## src/rtl/inst_package.sv

```systemverilog
// Shared sub-core definitions used by the main core and the dispatcher.
//   SUBCORE_NUM    : number of sub-cores in the array
//   PC_W           : program-counter width
//   dispatch_req_t : a dispatch request as produced by the main core
package inst_package;

    localparam int SUBCORE_NUM = 8;
    localparam int PC_W        = 32;

    typedef struct packed {
        logic [PC_W-1:0] pc;
    } dispatch_req_t;

endpackage

```

## src/rtl/dispatch_fifo.sv

```systemverilog
// Small synchronous FIFO holding pending dispatch PCs.
// Ports:
//   clk, rst        : clock, asynchronous active-high reset
//   push, push_data : write an entry (ignored when full)
//   pop             : drop the head entry (ignored when empty)
//   head            : current head entry (valid when !empty)
//   full, empty     : occupancy flags
//   count           : number of entries held
module dispatch_fifo #(
    parameter  int DEPTH = 4,
    parameter  int WIDTH = 32,
    localparam int AW    = $clog2(DEPTH)
) (
    input  logic             clk,
    input  logic             rst,
    input  logic             push,
    input  logic [WIDTH-1:0] push_data,
    input  logic             pop,
    output logic [WIDTH-1:0] head,
    output logic             full,
    output logic             empty,
    output logic [AW:0]      count
);

    logic [WIDTH-1:0] mem [DEPTH];
    // Pointers carry one extra bit so full and empty are distinguishable.
    logic [AW:0]      wr_ptr;
    logic [AW:0]      rd_ptr;
    logic             do_push;
    logic             do_pop;

    assign count   = wr_ptr - rd_ptr;
    assign full    = (count == (AW+1)'(DEPTH));
    assign empty   = (count == '0);
    assign head    = mem[rd_ptr[AW-1:0]];
    assign do_push = push && !full;
    assign do_pop  = pop && !empty;

    always_ff @(posedge clk or posedge rst) begin
        if (rst) begin
            wr_ptr <= '0;
            rd_ptr <= '0;
        end else begin
            if (do_push) wr_ptr <= wr_ptr + 1'b1;
            if (do_pop)  rd_ptr <= rd_ptr + 1'b1;
        end
    end

    // Storage is data only; stale contents are never visible while empty.
    always_ff @(posedge clk) begin
        if (do_push) mem[wr_ptr[AW-1:0]] <= push_data;
    end

endmodule

```

## src/rtl/subcore_dispatcher.sv

```systemverilog
// Dispatches queued PCs from the main core onto idle sub-cores in
// round-robin order, tracks per-core busy state and completions, and
// offers a barrier handshake that waits for all work to drain.
// Ports:
//   clk, rstn                  : clock, asynchronous active-high reset
//   req_valid, req_pc, req_ready : dispatch request handshake
//   exec_requested             : one-hot, one-cycle start pulse per core
//   requested_pc               : per-core PC, core i at [i*PC_W +: PC_W]
//   subcore_ended              : per-core completion pulse
//   busy                       : per-core dispatched-and-not-ended flag
//   all_idle                   : no busy core and empty queue
//   done_count                 : wrapping count of accepted completions
//   sync_req, sync_ack         : barrier request / barrier reached
module subcore_dispatcher #(
    parameter int SUBCORE_NUM = inst_package::SUBCORE_NUM,
    parameter int QUEUE_DEPTH = 4,
    parameter int PC_W        = inst_package::PC_W,
    parameter int COUNT_W     = 16
) (
    input  logic                        clk,
    input  logic                        rstn,
    input  logic                        req_valid,
    input  logic [PC_W-1:0]             req_pc,
    output logic                        req_ready,
    output logic [SUBCORE_NUM-1:0]      exec_requested,
    output logic [SUBCORE_NUM*PC_W-1:0] requested_pc,
    input  logic [SUBCORE_NUM-1:0]      subcore_ended,
    output logic [SUBCORE_NUM-1:0]      busy,
    output logic                        all_idle,
    output logic [COUNT_W-1:0]          done_count,
    input  logic                        sync_req,
    output logic                        sync_ack
);

    localparam int IDX_W  = (SUBCORE_NUM > 1) ? $clog2(SUBCORE_NUM) : 1;
    localparam int QCNT_W = $clog2(QUEUE_DEPTH) + 1;

    // First idle core at or after start, wrapping around.
    function automatic logic [IDX_W-1:0] rr_pick(input logic [SUBCORE_NUM-1:0] idle,
                                                 input logic [IDX_W-1:0]       start);
        logic [IDX_W-1:0] pick;
        logic             found;
        int               idx;
        pick  = '0;
        found = 1'b0;
        for (int k = 0; k < SUBCORE_NUM; k++) begin
            idx = (int'(start) + k) % SUBCORE_NUM;
            if (!found && idle[IDX_W'(idx)]) begin
                pick  = IDX_W'(idx);
                found = 1'b1;
            end
        end
        return pick;
    endfunction

    function automatic logic [COUNT_W-1:0] popcount(input logic [SUBCORE_NUM-1:0] v);
        logic [COUNT_W-1:0] cnt;
        cnt = '0;
        for (int k = 0; k < SUBCORE_NUM; k++) begin
            cnt = cnt + COUNT_W'(v[k]);
        end
        return cnt;
    endfunction

    logic [IDX_W-1:0]       rr_ptr;
    logic [PC_W-1:0]        q_head;
    logic                   q_full;
    logic                   q_empty;
    logic [QCNT_W-1:0]      q_count;
    logic                   push;
    logic                   dispatch;
    logic [IDX_W-1:0]       target;
    logic [SUBCORE_NUM-1:0] dispatch_vec;
    logic [SUBCORE_NUM-1:0] ended_valid;

    // A full queue refuses pushes even when it pops in the same cycle.
    assign req_ready   = !q_full && !sync_req;
    assign push        = req_valid && req_ready;
    assign dispatch    = !q_empty && (busy != '1);
    assign target      = rr_pick(~busy, rr_ptr);
    // End pulses from cores that were never dispatched (or were forgotten by reset) are dropped.
    assign ended_valid = subcore_ended & busy;
    assign all_idle    = (busy == '0) && (q_count == '0);

    always_comb begin
        dispatch_vec = '0;
        if (dispatch) dispatch_vec[target] = 1'b1;
    end

    dispatch_fifo #(
        .DEPTH (QUEUE_DEPTH),
        .WIDTH (PC_W)
    ) u_fifo (
        .clk       (clk),
        .rst       (rstn),
        .push      (push),
        .push_data (req_pc),
        .pop       (dispatch),
        .head      (q_head),
        .full      (q_full),
        .empty     (q_empty),
        .count     (q_count)
    );

    always_ff @(posedge clk or posedge rstn) begin
        if (rstn) begin
            rr_ptr         <= '0;
            busy           <= '0;
            exec_requested <= '0;
            requested_pc   <= '0;
            done_count     <= '0;
            sync_ack       <= 1'b0;
        end else begin
            exec_requested <= dispatch_vec;
            // A dispatch only targets an idle core, so set and clear never collide.
            busy           <= (busy & ~ended_valid) | dispatch_vec;
            done_count     <= done_count + popcount(ended_valid);
            sync_ack       <= sync_req && q_empty && (busy == '0) && !dispatch;
            if (dispatch) begin
                rr_ptr <= (target == IDX_W'(SUBCORE_NUM - 1)) ? '0 : target + 1'b1;
            end
            for (int i = 0; i < SUBCORE_NUM; i++) begin
                if (dispatch_vec[i]) requested_pc[i*PC_W +: PC_W] <= q_head;
            end
        end
    end

endmodule

```

## config.mk

```make
export PLATFORM = ihp-sg13g2
export DESIGN_NAME = subcore_dispatcher
export DESIGN_NICKNAME = d
export VERILOG_FILES = /design/src/rtl/inst_package.sv /design/src/rtl/dispatch_fifo.sv /design/src/rtl/subcore_dispatcher.sv
export SDC_FILE = /design/constraint.sdc
export NUM_CORES = 1
export LEC_CHECK = 0
export BUFFER_PORTS_ARGS = -buffer_cell sg13g2_buf_2
export CAP_MARGIN = 30
export CORE_UTILIZATION = 61
export DETAILED_ROUTE_END_ITERATION = 6
export HOLD_SLACK_MARGIN = 0.12
export PLACE_DENSITY = 0.88
export SYNTH_ARGS = -nofsm -noshare
export SYNTH_HDL_FRONTEND = slang
export SYNTH_HIERARCHICAL = 1
export SYNTH_SLANG_ARGS = --single-unit
export TNS_END_PERCENT = 20
```

## constraint.sdc

```tcl
create_clock -name clk -period 17.4 [get_ports clk]
set_input_delay 2.61 -clock clk [delete_from_list [all_inputs] [get_ports clk]]
set_output_delay 2.61 -clock clk [all_outputs]
set_load 0.01 [all_outputs]
```

# [Yosys cells after proc, flatten, opt, wreduce, memory -nomap -nowiden]
# Memories as Yosys holds them, arrays and structs flattened.
# Index checks and enable logic that the tools add are counted.
[word_totals] register_bits=298 latch_bits=0 ramBits=128 mem_bits_ro=0 input_bits=44 out_inout_bits=291 wordCells=128 memories=1
[memory_table] name="u_fifo.mem" depth=4 width=32 rd=1 rd_clocked_by_memory_dff=0 write_ports=1 line="dispatch_fifo.sv:25" text="logic [WIDTH-1:0] mem [DEPTH];"
[op_classes] n_addsub=19 n_mul=0 n_div=0 order_cmp=10 n_eq_ne=3 shifts=0 muxes=45 n_bitwise=5 n_reduce_logical=30
[op_table] op="3-bit by 5-bit < comparator with 1-bit output, second input constant" count=8
[op_table] op="3-bit two-way mux" count=9
[op_table] op="1-bit two-way mux" count=26
[op_table] op="1-bit binary-select mux with 3-bit select" count=8
[op_table] op="1-bit logical AND" count=17
[op_table] op="16-bit by 8-bit adder with 16-bit output" count=1
[op_table] op="8-bit bitwise AND" count=2
[op_table] op="8-bit NOT" count=2
[op_table] op="3-bit by 1-bit adder with 3-bit output, second input constant" count=4
[op_table] op="3-bit adder, second input constant" count=4
[op_table] op="1-bit zero test" count=11
[op_table] op="7-bit by 1-bit adder with 8-bit output" count=1
[op_table] op="8-bit zero test" count=1
[op_table] op="8-bit two-way mux" count=1
[op_table] op="8-bit inequality test, second input constant" count=1
[op_table] op="8-bit OR" count=1
[op_table] op="6-bit by 1-bit adder with 7-bit output" count=1
[op_table] op="3-bit by 2-bit adder with 3-bit output, second input constant" count=2
[op_table] op="5-bit by 1-bit adder with 6-bit output" count=1
[op_table] op="3-bit == test, second input constant" count=2
[op_table] op="4-bit by 1-bit adder with 5-bit output" count=1
[op_table] op="3-bit by 1-bit adder with 4-bit output" count=1
[op_table] op="3-bit by 4-bit < comparator with 1-bit output, second input constant" count=1
[op_table] op="2-bit by 1-bit adder with 3-bit output" count=1
[op_table] op="5 further kinds" count=5

# [Logic depth before layout (Yosys ltp)]
# Gate-level depths: netlist (run 1).
[logic_depth] word_depth=32 ltp_mapped=15 ltp_nobuf=10

# [Hierarchy]
# The synthesis (run 1) kept the hierarchy.
[modules_own_cells] module="subcore_dispatcher" instances=1 cells_each=994 area_each_um2=24044.1 seq_area_each_um2=14304.7
[modules_own_cells] module="dispatch_fifo" instances=1 cells_each=357 area_each_um2=10848.3 seq_area_each_um2=6564.5

# [Worst setup path before layout (run 1)]
# Ideal clock, no wire load.
[synth_timing] kind="input to output" from="input port sync_req" to="output port req_ready" arrival_ns=2.713 t_required_ns=14.790 slack_ns=12.077 path_stages=1 n_path_buf=0 path_cell_list="nor2_1"
[synth_via] elab_chain_len=2
[synth_rtl] element="start: declaration" line="subcore_dispatcher.sv:31" text="input logic sync_req,"
[synth_rtl] element="1-bit zero test" line="subcore_dispatcher.sv:77" text="assign req_ready = !q_full && !sync_req;"
[synth_rtl] element="1-bit logical AND" line="subcore_dispatcher.sv:77"
[synth_rtl] element="end: declaration" line="subcore_dispatcher.sv:24" text="output logic req_ready,"
# No other way between the ends.

# [Final worst setup path (run 1)]
# Same ends and word-level chain as after synthesis.

==> out/results.ini, run 1 <==
[status]
outcome=completed

[detailed_routing]
first_pass_iters=5
avgViaCountPerCell=6.59
vias=12500
routed-wl-metal3_mm=30.6
wl_metal4_mm=2.13
routed_wl_mm=72.7
drt-wirelength-per-cell_um=38.4
drtAntennaViolNets=0
drtIter0Drc=807
drcViolationCount=0
wl_metal2_mm=40.0

[floorplan]
chipWidth_um=274
die_h_um=274
core.rowCount=62
top_level_ports=335
coreArea_um2=55900
initial_core_util_pct=62.4
n_tap_cell=0
dieArea_um2=75200

[clocking]
clkSinkCount=426
cts_hold_buf=0
root_buffer=buf_8
cts_inserted_buffers=63
cts_max_level=3
cts_resized=0
clk_latency_ns=0.34
clk_path_buf_depth=3
path_clk_slew_ns=0.03
cts_tree=built
cts_setup_buffers=0

[logic_synthesis]
ys_top_cells_by_area=dfrbpq_1, mux2_1, mux4_1
synth.distinct_cells=39
synth_seq_cells=426
seq_area_frac_synth_pct=59.8
ys_warn_count=4
syn_area_per_cell_um2=25.8
syn_area_um2=34900
synth_ff_type=dfrbpq_1
synth_top_area_cell=dfrbpq_1
synth_commonest_cells=dfrbpq_1, mux2_1, buf_1
syn_inst=1351
post-synth-top-count-cell=dfrbpq_1
synth.top_cell.area_share_pct=59.8

[placed_design]
pre_cts_slack_ns=11.92
dpl-instance-area_um2=38100
place_hpwl_mm=54.5
dp_cells=1826
port-buffer-count=334
place.gp.congestion=0.577

[global_routing]
antenna_found_initial=0
grt-ovfl-total=0
grt_pass1_wl_mm=107
grt_use_total_pct=12.2
grt_max_degree=9
grt_pass1_vias=13000

[run]
maxCapViolCount=0

[setup_path]
critical_path_class=primary input to primary output
r2r-start=rr_ptr[1]
crit_required_ns=14.79
cp-start-kind=primary input
endpoint_kind=primary output
worstPathMaxFanout=2
crit_path_start=sync_req
crit_arrival_ns=2.88

[timing]
rsz0062_at_grt=false
finalHoldViolCount=0
worst_slack_ns=11.91
worstMarginPinSlew_ns=0.861
finClkSkew_ns=0.0101
max_freq_mhz=182
setup_viol=0
fin_setup_tns_ns=0
min_period_over_period_pct=31.5
period_minus_slack_ns=5.49
finalMaxSlewViolations=0
drv_fanout=0
slew_headroom_pct=65.7

[finish]
drive_gt1_share_pct=21.9
area_growth_pct=17.1
nNetsFinal=1935
final_area_um2=40900
fillCellCount=2098
num_antenna_cells=0
layout.cells.non_filler=1892

[pwr]
p_seq_share_pct=46.6
p_per_area_nw_per_um2=117
power_leakage_nw=1300
irDropWorstVdd_uv=1430
switchingPower_mw=1.32
pwr-share-clk_pct=16.4
combPwrFrac_pct=37.0
switching_share_pct=27.7
power.internal_mw=3.46

[hold_path]
hp-start=done_count[15]
min_path_type=register to register

[logic make-up (layout without fill, tap and decap cells)]
group	Yosys count	in the layout	share of synthesized area, %
multiplexers	435	435	24.7
flip-flops	426	426	59.8
AND/OR/NAND/NOR	191	191	5.08
buffers and inverters	165	579	5.82
AO/OA/AOI/OAI	91	91	2.78
XOR/XNOR	42	42	1.75
other	1	128	0.0208
[sequential cells by signal, summed over array words and instances (netlist names)]
name and flops:
requested_pc 256, u_fifo/mem 128, done_count 16, busy 8, exec_requested 8, rr_ptr 3
u_fifo/rd_ptr 3, u_fifo/wr_ptr 3, sync_ack 1
[power by group through the flow]
stage          Sequential [mW]  Combinational, mW  Clock (mW)
2_1_floorplan             2.24               1.31           0
3_3_place_gp              2.22               1.70           0
3_5_place_dp              2.23               1.75           0
4_1_cts                   2.23               1.77       0.787
5_1_grt                   2.26               1.89       0.821
6_report                  2.23               1.77       0.788
[layout make-up]
cell class	instances	area, um^2	share of cell area [%]
multi-input cells	759	12000	29.3
flip-flops and latches	426	20900	51.1
tie cells	128	929	2.27
inverters	33	181	0.444
clock buffers	66	2800	6.85
repair buffers	480	4090	10.0
[metal layers]
| layer | part of all wire, % | GRT usage [%] | vias to the layer above |
|---|---|---|---|
| Metal1 | - | - | 6126 |
| Metal5 | 0 | 0 | - |
| Metal2 | 55 | 31.8 | 6013 |
| Metal3 | 42 | 18.2 | 326 |
| Metal4 | 2.9 | 0.340 | 0 |
[worst max-delay path: stages]
cell and delay (ns):
buf_2 0.06, nor2_1 0.09, buf_2 0.11
[stage by stage]
stage	hold slack, ns	power (mW)	util (%)
2_1_floorplan	0.281	3.55	-
4_1_cts	0.275	4.79	73.1
3_3_place_gp	0.268	3.92	68.1
3_5_place_dp	0.270	3.98	68.1
5_1_grt	0.294	4.98	73.1
6_report	0.270	4.79	73.1
[worst paths after layout]
check / to / slack [ns] / cells after the start
max: req_ready / 11.91 / 3
min: done_count[15] / 0.27 / 1
max reg2reg: requested_pc[222] / 13.76 / 15
min reg2reg: done_count[15] / 0.27 / 1
max in group asynchronous: requested_pc[154] / 13.02 / 9
min in group asynchronous: u_fifo/rd_ptr[0] / 2.63 / 2
[placed cells by master (no fill, tap or decap), types with 3 or more instances in the layout]
master / n
mux4_1: 37
nor4_1: 8
and4_1: 5
or2_1: 5
a221oi_1: 12
a21oi_1: 28
xnor2_1: 32
nor3_1: 18
nor2_1: 17
tiehi: 128
buf_16: 57
a21oi_2: 5
nand4_1: 9
buf_1: 146
buf_2: 334
a21o_1: 9
and3_1: 3
nand2_2: 3
nand2b_1: 23
mux2_1: 397
xor2_1: 10
nand3b_1: 4
o21ai_1: 27
inv_1: 32
buf_8: 9
dfrbpq_1: 426
nor2b_1: 9
nand2_1: 36
and2_1: 22
nand3_1: 21
a22oi_1: 10
Note: power is estimated with default switching activity, not from simulation.
==> run 2, diff against run 1 <==
--- a/config.mk
+++ b/config.mk
@@ -7,10 +7,10 @@
 export LEC_CHECK = 0
 export BUFFER_PORTS_ARGS = -buffer_cell sg13g2_buf_2
 export CAP_MARGIN = 30
-export CORE_UTILIZATION = 61
+export CORE_UTILIZATION = 51
 export DETAILED_ROUTE_END_ITERATION = 6
 export HOLD_SLACK_MARGIN = 0.12
-export PLACE_DENSITY = 0.88
+export PLACE_DENSITY = 0.78
 export SYNTH_ARGS = -nofsm -noshare
 export SYNTH_HDL_FRONTEND = slang
 export SYNTH_HIERARCHICAL = 1
==> constraint.sdc (replaced) <==
create_clock -name clk -period 4.7 [get_ports clk]
set_input_delay 0.705 -clock clk [delete_from_list [all_inputs] [get_ports clk]]
set_output_delay 0.705 -clock clk [all_outputs]
set_load 0.01 [all_outputs]
==> run 2 against run 1 <==
Effect of this change: first-iteration DRC count fell by 6.3%; worst hold slack better by 0.014 ns; design area is essentially flat; global-route usage is 1.5 points lower; sequential share of layout area is essentially flat; wire length grew 1.9%; combinational power grew to 3.7 times the previous value; critical endpoint is now requested_pc[245]; largest power group unchanged.
==> out/results.ini, run 2 (synthesis results as in run 1) <==
[status]
outcome=completed

[clocking]
clk_path_buf_depth=3  ; unchanged
clkSinkCount=426  ; unchanged
root_buffer=buf_8
cts_hold_buf=0  ; unchanged
cts_max_level=3  ; unchanged
cts_inserted_buffers=63  ; unchanged
cts_tree=built
cts_setup_buffers=0  ; unchanged
clk_latency_ns=0.34  ; about the same
cts_resized=0  ; unchanged
path_clk_slew_ns=0.03  ; about the same

[detailed_routing]
first_pass_iters=4  ; -1
routed_wl_mm=74.1  ; +1.9%
vias=12100  ; -2.7%
drt-wirelength-per-cell_um=39.2  ; +2.2%
drcViolationCount=0  ; unchanged
avgViaCountPerCell=6.42  ; -2.5%
drtIter0Drc=756  ; -6.3%
drtAntennaViolNets=0  ; unchanged

[finish]
largest-register=requested_pc
fillCellCount=3048  ; +45%
nNetsFinal=1931  ; -0.21%
ff_latch_area_um2=20900  ; unchanged
final_common_cell=dfrbpq_1
final_cell_mix=dfrbpq_1, mux2_1, buf_2
num_antenna_cells=0  ; unchanged
multiInputGateArea_um2=12000  ; unchanged
largest_reg_flops=256  ; unchanged
drive_gt1_share_pct=22.1  ; +0.21 points
area_growth_pct=17.0  ; about the same
fin_util_pct=60.8  ; -12 points

[global_routing]
antenna_found_initial=0  ; unchanged
grt-busiest-layer=Metal2
grt-ovfl-total=0  ; unchanged
use_metal3_pct=17.6  ; -0.58 points
use_metal4_pct=0.606  ; +0.27 points
grt_max_degree=9  ; unchanged
grt_pass1_wl_mm=108  ; +1.5%
grt_use_total_pct=10.7  ; -1.5 points
grt_pass1_vias=13100  ; +0.12%
grt_util_metal2_pct=25.5  ; -6.2 points

[timing]
slew_headroom_pct=80.6  ; +15 points
finalHoldViolCount=0  ; unchanged
max_freq_mhz=305
setup_viol=0  ; unchanged
period_minus_slack_ns=3.28
finClkSkew_ns=0.0148  ; +0.00474 ns
min_period_over_period_pct=69.8
finalMaxSlewViolations=0  ; unchanged
fin_setup_tns_ns=0  ; unchanged
rsz0062_at_grt=false
worst_slack_ns=1.42  ; -10.49 ns
drv_fanout=0  ; unchanged
worstMarginPinSlew_ns=0.487  ; -0.374 ns

[setup_path]
crit_path_start=rr_ptr[1]
cp-start-kind=register
crit_required_ns=4.92  ; -9.87 ns
crit_arrival_ns=3.50  ; +0.62 ns
endpoint_kind=register
cp_cell_sequence=buf_1 > buf_1 > mux2_2 > a221oi_1 > o21ai_1 > and2_1 > a221oi_1 > a21oi_1 > o21ai_1 > a21oi_2 > nand2_1 > buf_1 > buf_1 > mux2_1
slowest_delay_ns=0.35  ; +0.24 ns
critical_path_class=register to register
cpMostUsedCell=buf_1
worstPathMaxFanout=8  ; +6
crit_family=buffers and inverters
r2r-start=rr_ptr[1]
cpMaxStageDelayCell=a221oi_1
path_buf_inv=4  ; +2

[floorplan]
core.rowCount=68  ; +9.7%
initial_core_util_pct=52.0  ; -10 points
coreArea_um2=67100  ; +20%
die_h_um=297  ; +8.2%
n_tap_cell=0  ; unchanged
chipWidth_um=297  ; +8.2%
top_level_ports=335  ; unchanged
dieArea_um2=88000  ; +17%

[placed_design]
place.gp.congestion=0.584  ; +1.1%
pre_cts_slack_ns=1.49  ; -10.43 ns
place_hpwl_mm=57.6  ; +5.8%
port-buffer-count=334  ; unchanged

[pwr]
p_per_area_nw_per_um2=434  ; +270%
power_leakage_nw=1980  ; +53%
irDropWorstVdd_uv=5040  ; +250%

[run]
maxCapViolCount=0  ; unchanged

[hold_path]
min_path_type=register to register
hp-start=done_count[9]

run 2: cell types whose count changed in the layout (fill, tap and decap cells not counted), sizes merged:
cell / previous run / this run
buf: 546 / 542
run 2: final cells by class:
cell class	instances	area share [%]
clock buffer	66	6.85
sequential	426	51.1
timing repair buffer	476	9.97
inverter	33	0.449
multi-input combinational	759	29.3
tie	128	2.28
run 2: worst paths after layout:
path / to / slack [ns] / depth (start not counted)
setup reg to reg: requested_pc[245] / 1.42 / 14
hold / removal: done_count[9] / 0.28 / 1
min in group asynchronous: requested_pc[113] / 0.69 / 2
setup / recovery: requested_pc[245] / 1.42 / 14
hold reg to reg: done_count[9] / 0.28 / 1
max in group asynchronous: requested_pc[223] / 2.72 / 7
run 2: power by group:
group	total, mW	internal, mW	switching [mW]
combinational	6.52	3.40	3.12
sequential	8.30	7.53	0.769
clock	2.91	1.89	1.02
run 2: metrics by stage:
stage	cells	total power, mW	area, um^2	hold WS, ns
after floorplan	1478	13.1	35800	0.281
after global placement	1822	14.7	38000	0.273
after detailed placement	1822	14.9	38000	0.276
after CTS	1888	17.8	40800	0.286
after global routing	1888	18.5	40800	0.297
final	1888	17.7	40800	0.284
run 2: routing by layer:
layer,wire [um],vias to the layer above
Metal1,-,6102
Metal3,34100,244
Metal2,38100,5780
Metal5,0,-
Metal4,1920,0
